--- src/rtl/arb_pkg.sv ---
// rtl/arb_pkg.sv - shared types and round-robin helper for async_req_arbiter
package arb_pkg;

  typedef enum logic {IDLE, GRANT} arb_state_t;

  localparam int ARB_MAX_REQ = 16;

  // Nearest set bit after last wins; scanning from the farthest inward leaves it last-assigned.
  function automatic int rr_pick(input logic [ARB_MAX_REQ-1:0] pend, input int last, input int n);
    int idx;
    rr_pick = last;
    for (int k = n; k >= 1; k--) begin
      idx = (last + k) % n;
      if (pend[idx]) rr_pick = idx;
    end
  endfunction

endpackage

--- src/rtl/sync_high.sv ---
// rtl/sync_high.sv - two-flop synchronizer that resets high (idle level of request lines)
module sync_high (
  input  logic clk,
  input  logic n_rst,
  input  logic d,
  output logic q
);

  logic s1;

  always_ff @(posedge clk or negedge n_rst) begin
    if (!n_rst) begin
      s1 <= 1'b1;
      q  <= 1'b1;
    end else begin
      s1 <= d;
      q  <= s1;
    end
  end

endmodule

--- src/rtl/async_req_arbiter.sv ---
// rtl/async_req_arbiter.sv - round-robin arbiter for async active-low request strobes with ack/timeout
module async_req_arbiter
  import arb_pkg::*;
#(
  parameter int NUM_REQ = 4,
  parameter int TIMEOUT = 16
) (
  input  logic                       clk,
  input  logic                       n_rst,
  input  logic [NUM_REQ-1:0]         async_req_n,
  input  logic                       ack,
  output logic [NUM_REQ-1:0]         grant,
  output logic                       grant_valid,
  output logic [$clog2(NUM_REQ)-1:0] grant_id,
  output logic [NUM_REQ-1:0]         pending,
  output logic                       overflow,
  output logic                       timeout
);

  localparam int IDW = $clog2(NUM_REQ);
  localparam int TW  = (TIMEOUT > 0) ? $clog2(TIMEOUT + 1) : 1;
  localparam logic [TW-1:0] T_LAST = TW'((TIMEOUT > 0) ? TIMEOUT - 1 : 0);
  localparam logic [TW-1:0] T_MAX  = {TW{1'b1}};

  logic [NUM_REQ-1:0] sync_q, prev_q, fall, clr, pending_d;
  logic               overflow_d, grant_load, tmo_hit;
  logic [IDW-1:0]     winner, last_id, last_id_d, grant_id_d;
  logic [NUM_REQ-1:0] grant_d;
  logic               grant_valid_d, timeout_d;
  logic [TW-1:0]      timer, timer_d;
  arb_state_t         state, state_d;

  for (genvar i = 0; i < NUM_REQ; i++) begin : g_sync
    sync_high u_sync (
      .clk   (clk),
      .n_rst (n_rst),
      .d     (async_req_n[i]),
      .q     (sync_q[i])
    );
  end

  always_ff @(posedge clk or negedge n_rst) begin
    if (!n_rst) prev_q <= '1;
    else        prev_q <= sync_q;
  end

  // A fresh edge in the clearing cycle survives as a new pending request.
  always_comb begin
    fall       = prev_q & ~sync_q;
    winner     = IDW'(rr_pick(ARB_MAX_REQ'(pending), int'(last_id), NUM_REQ));
    grant_load = (state == IDLE) && (|pending);
    clr        = grant_load ? (NUM_REQ'(1) << winner) : '0;
    pending_d  = (pending & ~clr) | fall;
    overflow_d = |(fall & pending & ~clr);
    tmo_hit    = (TIMEOUT != 0) && (state == GRANT) && !ack && (timer == T_LAST);
  end

  always_ff @(posedge clk or negedge n_rst) begin
    if (!n_rst) begin
      state       <= IDLE;
      pending     <= '0;
      overflow    <= 1'b0;
      grant       <= '0;
      grant_valid <= 1'b0;
      grant_id    <= '0;
      timeout     <= 1'b0;
      timer       <= '0;
      last_id     <= IDW'(NUM_REQ - 1);
    end else begin
      state       <= state_d;
      pending     <= pending_d;
      overflow    <= overflow_d;
      grant       <= grant_d;
      grant_valid <= grant_valid_d;
      grant_id    <= grant_id_d;
      timeout     <= timeout_d;
      timer       <= timer_d;
      last_id     <= last_id_d;
    end
  end

  always_comb begin
    state_d = state;
    case (state)
      IDLE:    if (grant_load) state_d = GRANT;
      GRANT:   if (ack || tmo_hit) state_d = IDLE;
      default: state_d = IDLE;
    endcase
  end

  // Ack takes priority over the timeout terminal count (tmo_hit already requires !ack).
  always_comb begin
    grant_d       = grant;
    grant_valid_d = grant_valid;
    grant_id_d    = grant_id;
    timer_d       = timer;
    last_id_d     = last_id;
    timeout_d     = 1'b0;
    case (state)
      IDLE: begin
        grant_d       = '0;
        grant_valid_d = 1'b0;
        grant_id_d    = '0;
        if (grant_load) begin
          grant_d       = NUM_REQ'(1) << winner;
          grant_valid_d = 1'b1;
          grant_id_d    = winner;
          timer_d       = '0;
          last_id_d     = winner;
        end
      end
      GRANT: begin
        if (ack || tmo_hit) begin
          grant_d       = '0;
          grant_valid_d = 1'b0;
          grant_id_d    = '0;
          timeout_d     = tmo_hit;
        end else if (timer != T_MAX) begin
          timer_d = timer + 1'b1;
        end
      end
      default: begin
        grant_d       = '0;
        grant_valid_d = 1'b0;
        grant_id_d    = '0;
      end
    endcase
  end

endmodule

--- config.mk ---
export PLATFORM = asap7
export DESIGN_NAME = async_req_arbiter
export DESIGN_NICKNAME = d
export VERILOG_FILES = /design/src/rtl/arb_pkg.sv /design/src/rtl/sync_high.sv /design/src/rtl/async_req_arbiter.sv
export SDC_FILE = /design/constraint.sdc
export NUM_CORES = 1
export LEC_CHECK = 0
export ABC_AREA = 0
export CAP_MARGIN = 10
export CORE_ASPECT_RATIO = 1.2
export CORE_UTILIZATION = 45
export CORNER = WC
export DETAILED_ROUTE_END_ITERATION = 6
export DONT_BUFFER_PORTS = 1
export PLACE_DENSITY = 0.62
export SLEW_MARGIN = 25
export SYNTH_ARGS = -nofsm -noshare
export SYNTH_HDL_FRONTEND = slang
export SYNTH_HIERARCHICAL = 1
export SYNTH_MINIMUM_KEEP_SIZE = 0
export SYNTH_SLANG_ARGS = --single-unit
--- constraint.sdc ---
# times in ps, capacitances in fF
create_clock -name clk -period 1020 [get_ports clk]
set_input_delay 102 -clock clk [delete_from_list [all_inputs] [get_ports clk]]
set_output_delay 102 -clock clk [all_outputs]
set_load 5 [all_outputs]
==> reports/metrics.yaml, run 1 <==
outcome: "completed"
htree_num_levels: 2
combPwrFrac: 0.457
cpPeakStageDelay_ps: 124
final_antenna_net_count: 0
synth-main-ff-cell: "DFFASRHQNx1"
crit_arrival_ps: 567
insertion_delay_ps: 74
power_density_nw_per_um2: 4500
dpl_cell_area_um2: 24.3
wl_per_cell_um: 1.44
track_usage: 0.0556
nets: 180
drive_gt1_frac: 0.218
cts_resized: 0
slew-limit-headroom: 0.467
ios: 20
cts_root_buffer: "BUFx2"
totalWireLength_um: 331
ys_ff_latch: 33
die_width_um: 8.40
netlist_top_cells_count: "33 x DFFASRHQNx1, 20 x INVx1, 11 x NOR2x1"
p_clk_frac: 0.148
syn-cell-area_um2: 22.1
gr-total-overflow: 0
grt_pass1_wl_um: 552
synth.distinct_cells: 28
finalSetupTns_ps: 0
path_delay_family: "simple AND/OR/NAND/NOR gates"
finalSetupViolCount: 0
p_leak_nw: 194
p_seq_frac: 0.394
avgSynthCellArea_um2: 0.159
path_clk_slew_ps: 47
drv_slew: 0
swShare: 0.448
drt_iter0_markers: 22
rows: 28
syn_to_final_growth_pct: 14.8
critPathRequiredTime_ps: 1095
first_global_vias: 1205
drcViolationCount: 0
clock_path_buffers: 2
async_reset_ff_frac: 1.00
finClkSkew_ps: 7.96
dr.pass1.iters: 2
start_util: 0.462
crit_fanout: 8
grt_max_degree: 34
ys.warnings.count: 36
power_switching_uw: 51.1
clock.fmax_ghz: 2.03
synth_top_cell_area_share: 0.566
place_congestion: 0.526
min_period_over_period: 0.482
fin_area_um2: 25.4
cts_hold_buf: 5
yosysTopAreaCell: "DFFASRHQNx1"
synth_most_common_cell: "DFFASRHQNx1"
path_buf_inv: 1
maxCapViolCount: 0
fp.dieH_um: 9.67
netlist_instances: 139
p_int_uw: 62.8
port_buffers: 0
end_kind: "register"
synth_area_leaders: "DFFASRHQNx1 57%, NOR2x1 4.4%, INVx1 4.0%"
worst_setup_path_start_kind: "register"
crit_type: "register to register"
hold_viol_final: 0
hpwl_um: 246
period_needed_ps: 491
clkSinkCount: 33
ir_drop_uv: 860
num_antenna_cells: 0
cts_tree: "built"
cpMaxStageDelayCell: "DFFASRHQNx1"
core_area_um2: 47.8
hold_class: "primary input to register"
die-area_um2: 81.2
cts-buffers-inserted: 5
avgViaCountPerCell: 5.61
worst_pin_slew_ps: 171
yosysSeqAreaShare: 0.566
path_cells: "INVx1 -> OA211x2 -> OR4x1 -> OA211x2 -> OR4x1"
rsz0062_at_grt: "no"
num_vias: 1290
postCtsSetupRepairBufs: 0
[worst reg2reg max path, stage by stage, from the launching register on]
cell         delay [ps]
DFFASRHQNx1         124
INVx1                65
OA211x2              79
OR4x1                95
OA211x2              72
OR4x1                58
[area by class of cell]
cell class              instances  area [µm²]
fillers                       262        22.4
repair buffers                  5       0.379
clock inverters                 1      0.0729
inverters                      28        1.46
clock buffers                   7       0.612
multi-input cells              67        7.25
tie cells                      33        1.44
well taps                      56        1.63
flip-flops and latches         33        12.5
[routing by layer]
metal | vias up | global-route usage | routed length, µm
M7 | - | 0 | 0
M6 | 0 | 0 | 0
M5 | 0 | 0.0235 | 12
M4 | 13 | 0.0276 | 29
M3 | 62 | 0.108 | 165
M2 | 732 | 0.116 | 122
M1 | 483 | - | -
[power groups by stage]
stage | Clock (mW) | Combinational, mW | Sequential, mW
detailed placement | 0 | 0.0513 | 0.0457
CTS | 0.0176 | 0.0524 | 0.0449
finish | 0.0169 | 0.0522 | 0.0450
global placement | 0 | 0.0508 | 0.0455
global route | 0.0184 | 0.0548 | 0.0456
floorplan | 0 | 0.0532 | 0.0429
[stage by stage]
step | std cells | worst slack, ps | power [mW] | hold slack, ps | utilization
after floorplan | 167 | 573 | 0.0960 | 59.2 | -
after global placement | 217 | 534 | 0.0963 | 61.7 | 0.509
after detailed placement | 217 | 528 | 0.0970 | 62.2 | 0.509
after CTS | 230 | 528 | 0.115 | 16.7 | 0.531
after global routing | 230 | 515 | 0.119 | 12.0 | 0.531
final | 230 | 529 | 0.114 | 20.5 | 0.531
[worst paths after layout]
kind	startpoint	endpoint	slack, ps	depth (start not counted)
max	pending[0]$_DFF_PN0_	overflow$_DFF_PN0_	529	5
max in group asynchronous	n_rst	last_id[0]$_DFFE_PN1P_	883	1
min	async_req_n[0]	g_sync[0].u_sync/s1$_DFF_PN1_	21	1
max reg2reg	pending[0]$_DFF_PN0_	overflow$_DFF_PN0_	529	5
min reg2reg	g_sync[0].u_sync/s1$_DFF_PN1_	g_sync[0].u_sync/q$_DFF_PN1_	68	1
min in group asynchronous	n_rst	grant[3]$_DFFE_PN0P_	45	1
[cells in the final DEF, fill, tap and decap left out, types with 2 or more instances in the layout]
master / instances
AO21x1: 9
OR4x1: 3
OA21x2: 2
OR3x1: 3
OAI22x1: 6
TIEHIx1: 33
DFFASRHQNx1: 33
NAND2x1: 3
NOR2x1: 11
AND3x1: 3
INVx3: 9
BUFx2: 10
OR2x2: 6
OAI21x1: 5
INVx1: 20
OA211x2: 5
[state kept, by name (all words and copies together) (netlist names)]
register          flops
overflow              1
pending               4
timeout               1
last_id               2
grant_valid           1
state                 1
grant                 4
g_sync.u_sync/q       4
g_sync.u_sync/s1      4
timer                 5
prev_q                4
grant_id              2
[cells by family after synthesis]
group,after synthesis,share of synthesized area
AND/OR/NAND/NOR,33,0.138
AO/OA/AOI/OAI,34,0.190
buffers and inverters,34,0.0957
flip-flops,33,0.566
other,5,0.00990
No activity file was read; power rests on OpenSTA's default activity.
==> run 2: changes to the inputs <==
- PLACE_DENSITY: 0.62 -> 0.64
- clock period: 1020 -> 400 ps (I/O delays scaled with it)
==> run 2 against run 1 <==
The run now ends with negative setup slack unresolved. Clock skew is 0.51 ps lower. Fmax is 21% higher. Clock-buffer cell count is 1 higher.
==> reports/metrics.yaml, run 2 (synthesis results as in run 1) <==
first_global_vias: 1370
totalWireLength_um: 344
regMostFlops: "timer"
drive_gt1_frac: 0.369
insertion_delay_ps: 75
slew-limit-headroom: 0.520
critPathRequiredTime_ps: 470
num_vias: 1425
final_common_cell: "BUFx2"
clock_path_buffers: 2
worst_setup_path_start_kind: "register"
crit_type: "register to register"
period_needed_ps: 406
crit_fanout: 4
place_congestion: 0.524
syn_to_final_growth_pct: 29.2
nets: 220
rows: 28
dr.pass1.iters: 3
path_clk_slew_ps: 44
fin_util: 0.598
cts_tree: "built"
finalSetupViolCount: 1
cp-startpoint: "last_id[1]$_DFFE_PN1P_"
outcome: "complete, but fails checks"
finClkSkew_ps: 7.45
avgViaCountPerCell: 5.28
core_area_um2: 47.8
rsz0062_at_grt: "yes"
hold_class: "primary input to register"
final_antenna_net_count: 0
ios: 20
p_leak_nw: 244
grt_pass1_wl_um: 603
seq_area_um2: 12.5
die-area_um2: 81.2
drt_iter0_markers: 16
clkSinkCount: 33
cts_root_buffer: "BUFx2"
gr-total-overflow: 0
multi_input_area_um2: 7.25
cts-buffers-inserted: 5
clock.fmax_ghz: 2.47
power_density_nw_per_um2: 11900
layout_setup_ws_ps: -5.58
die_width_um: 8.40
track_usage: 0.0602
drv_slew: 0
wl_per_cell_um: 1.27
hold_viol_final: 0
maxCapViolCount: 0
worst_pin_slew_ps: 154
port_buffers: 0
violations: "negative setup slack"
end_kind: "register"
grt_max_degree: 34
hpwl_um: 259
htree_num_levels: 2
ir_drop_uv: 2540
crit_arrival_ps: 476
fp.dieH_um: 9.67
num_antenna_cells: 0
final_cell_mix: "43 x BUFx2, 33 x DFFASRHQNx1, 33 x TIEHIx1"
r2r-start: "last_id[1]$_DFFE_PN1P_"
largest_reg_flops: 5
hp-start: "ack"
dpl_cell_area_um2: 25.9
drcViolationCount: 0
min_period_over_period: 1.01
start_util: 0.462
fillers: 260
fin_area_um2: 28.5
-- run 2: cell types whose count changed in the layout (fill, tap and decap cells not counted), sizes merged --
cell and delta:
INV -1, BUF +41
-- run 2: repair_timing --
item	CTS	global route
hold buffers	15	3
setup buffers	1	4
endpoints found under the hold margin	40	23
pin swaps	5	4
setup endpoints to repair	6	11
gates cloned	0	0
gates resized for setup	1	3
-- run 2: metrics by stage --
stage / std cells / hold WS [ps] / TNS [ps] / worst slack (ps) / total power [mW]
floorplan: 167 / -2.84 / -53.2 / -40.6 / 0.245
global placement: 239 / -0.186 / -0.961 / -0.961 / 0.274
detailed placement: 239 / -0.295 / -15.0 / -8.63 / 0.277
CTS: 263 / 2.23 / -4.97 / -4.97 / 0.334
global route: 270 / 4.81 / -64.4 / -14.3 / 0.354
finish: 270 / 5.12 / -5.58 / -5.58 / 0.340
-- run 2: layout make-up --
cell class / count / area share
flip-flops and latches: 33 / 0.438
multi-input cells: 67 / 0.254
repair buffers: 45 / 0.119
well taps: 56 / 0.0572
inverters: 28 / 0.0516
tie cells: 33 / 0.0506
clock buffers: 8 / 0.0296
-- run 2: layer usage --
layer / global-route usage / wire (µm) / up-vias
M3: 0.121 / 175 / 71
M7: 0 / 0 / -
M6: 0 / 0 / 0
M2: 0.124 / 124 / 776
M1: - / - / 563
M4: 0.0282 / 32 / 15
M5: 0.0230 / 11 / 0
-- run 2: worst max-delay path, stage by stage (launching register included) --
cell and delay [ps]:
DFFASRHQNx1 101, BUFx3 41, OR2x2 35, AO32x1 42, OR4x1 70, OA211x2 55
OR4x1 59
-- run 2: final timing paths --
kind	end	slack, ps	cells past startpoint
worst max-delay path	overflow$_DFF_PN0_	-6	6
worst min-delay path	timeout$_DFF_PN0_	5	3
worst max register to register	overflow$_DFF_PN0_	-6	6
worst min register to register	g_sync[0].u_sync/q$_DFF_PN1_	67	1
max in group asynchronous	overflow$_DFF_PN0_	269	4
min in group asynchronous	grant[1]$_DFFE_PN0P_	23	3
-- run 2: where the power goes --
part	switching [mW]	leakage (nW)	internal (mW)
sequential	0.0156	77.8	0.0914
clock	0.0238	14.1	0.0282
combinational	0.100	152	0.0809
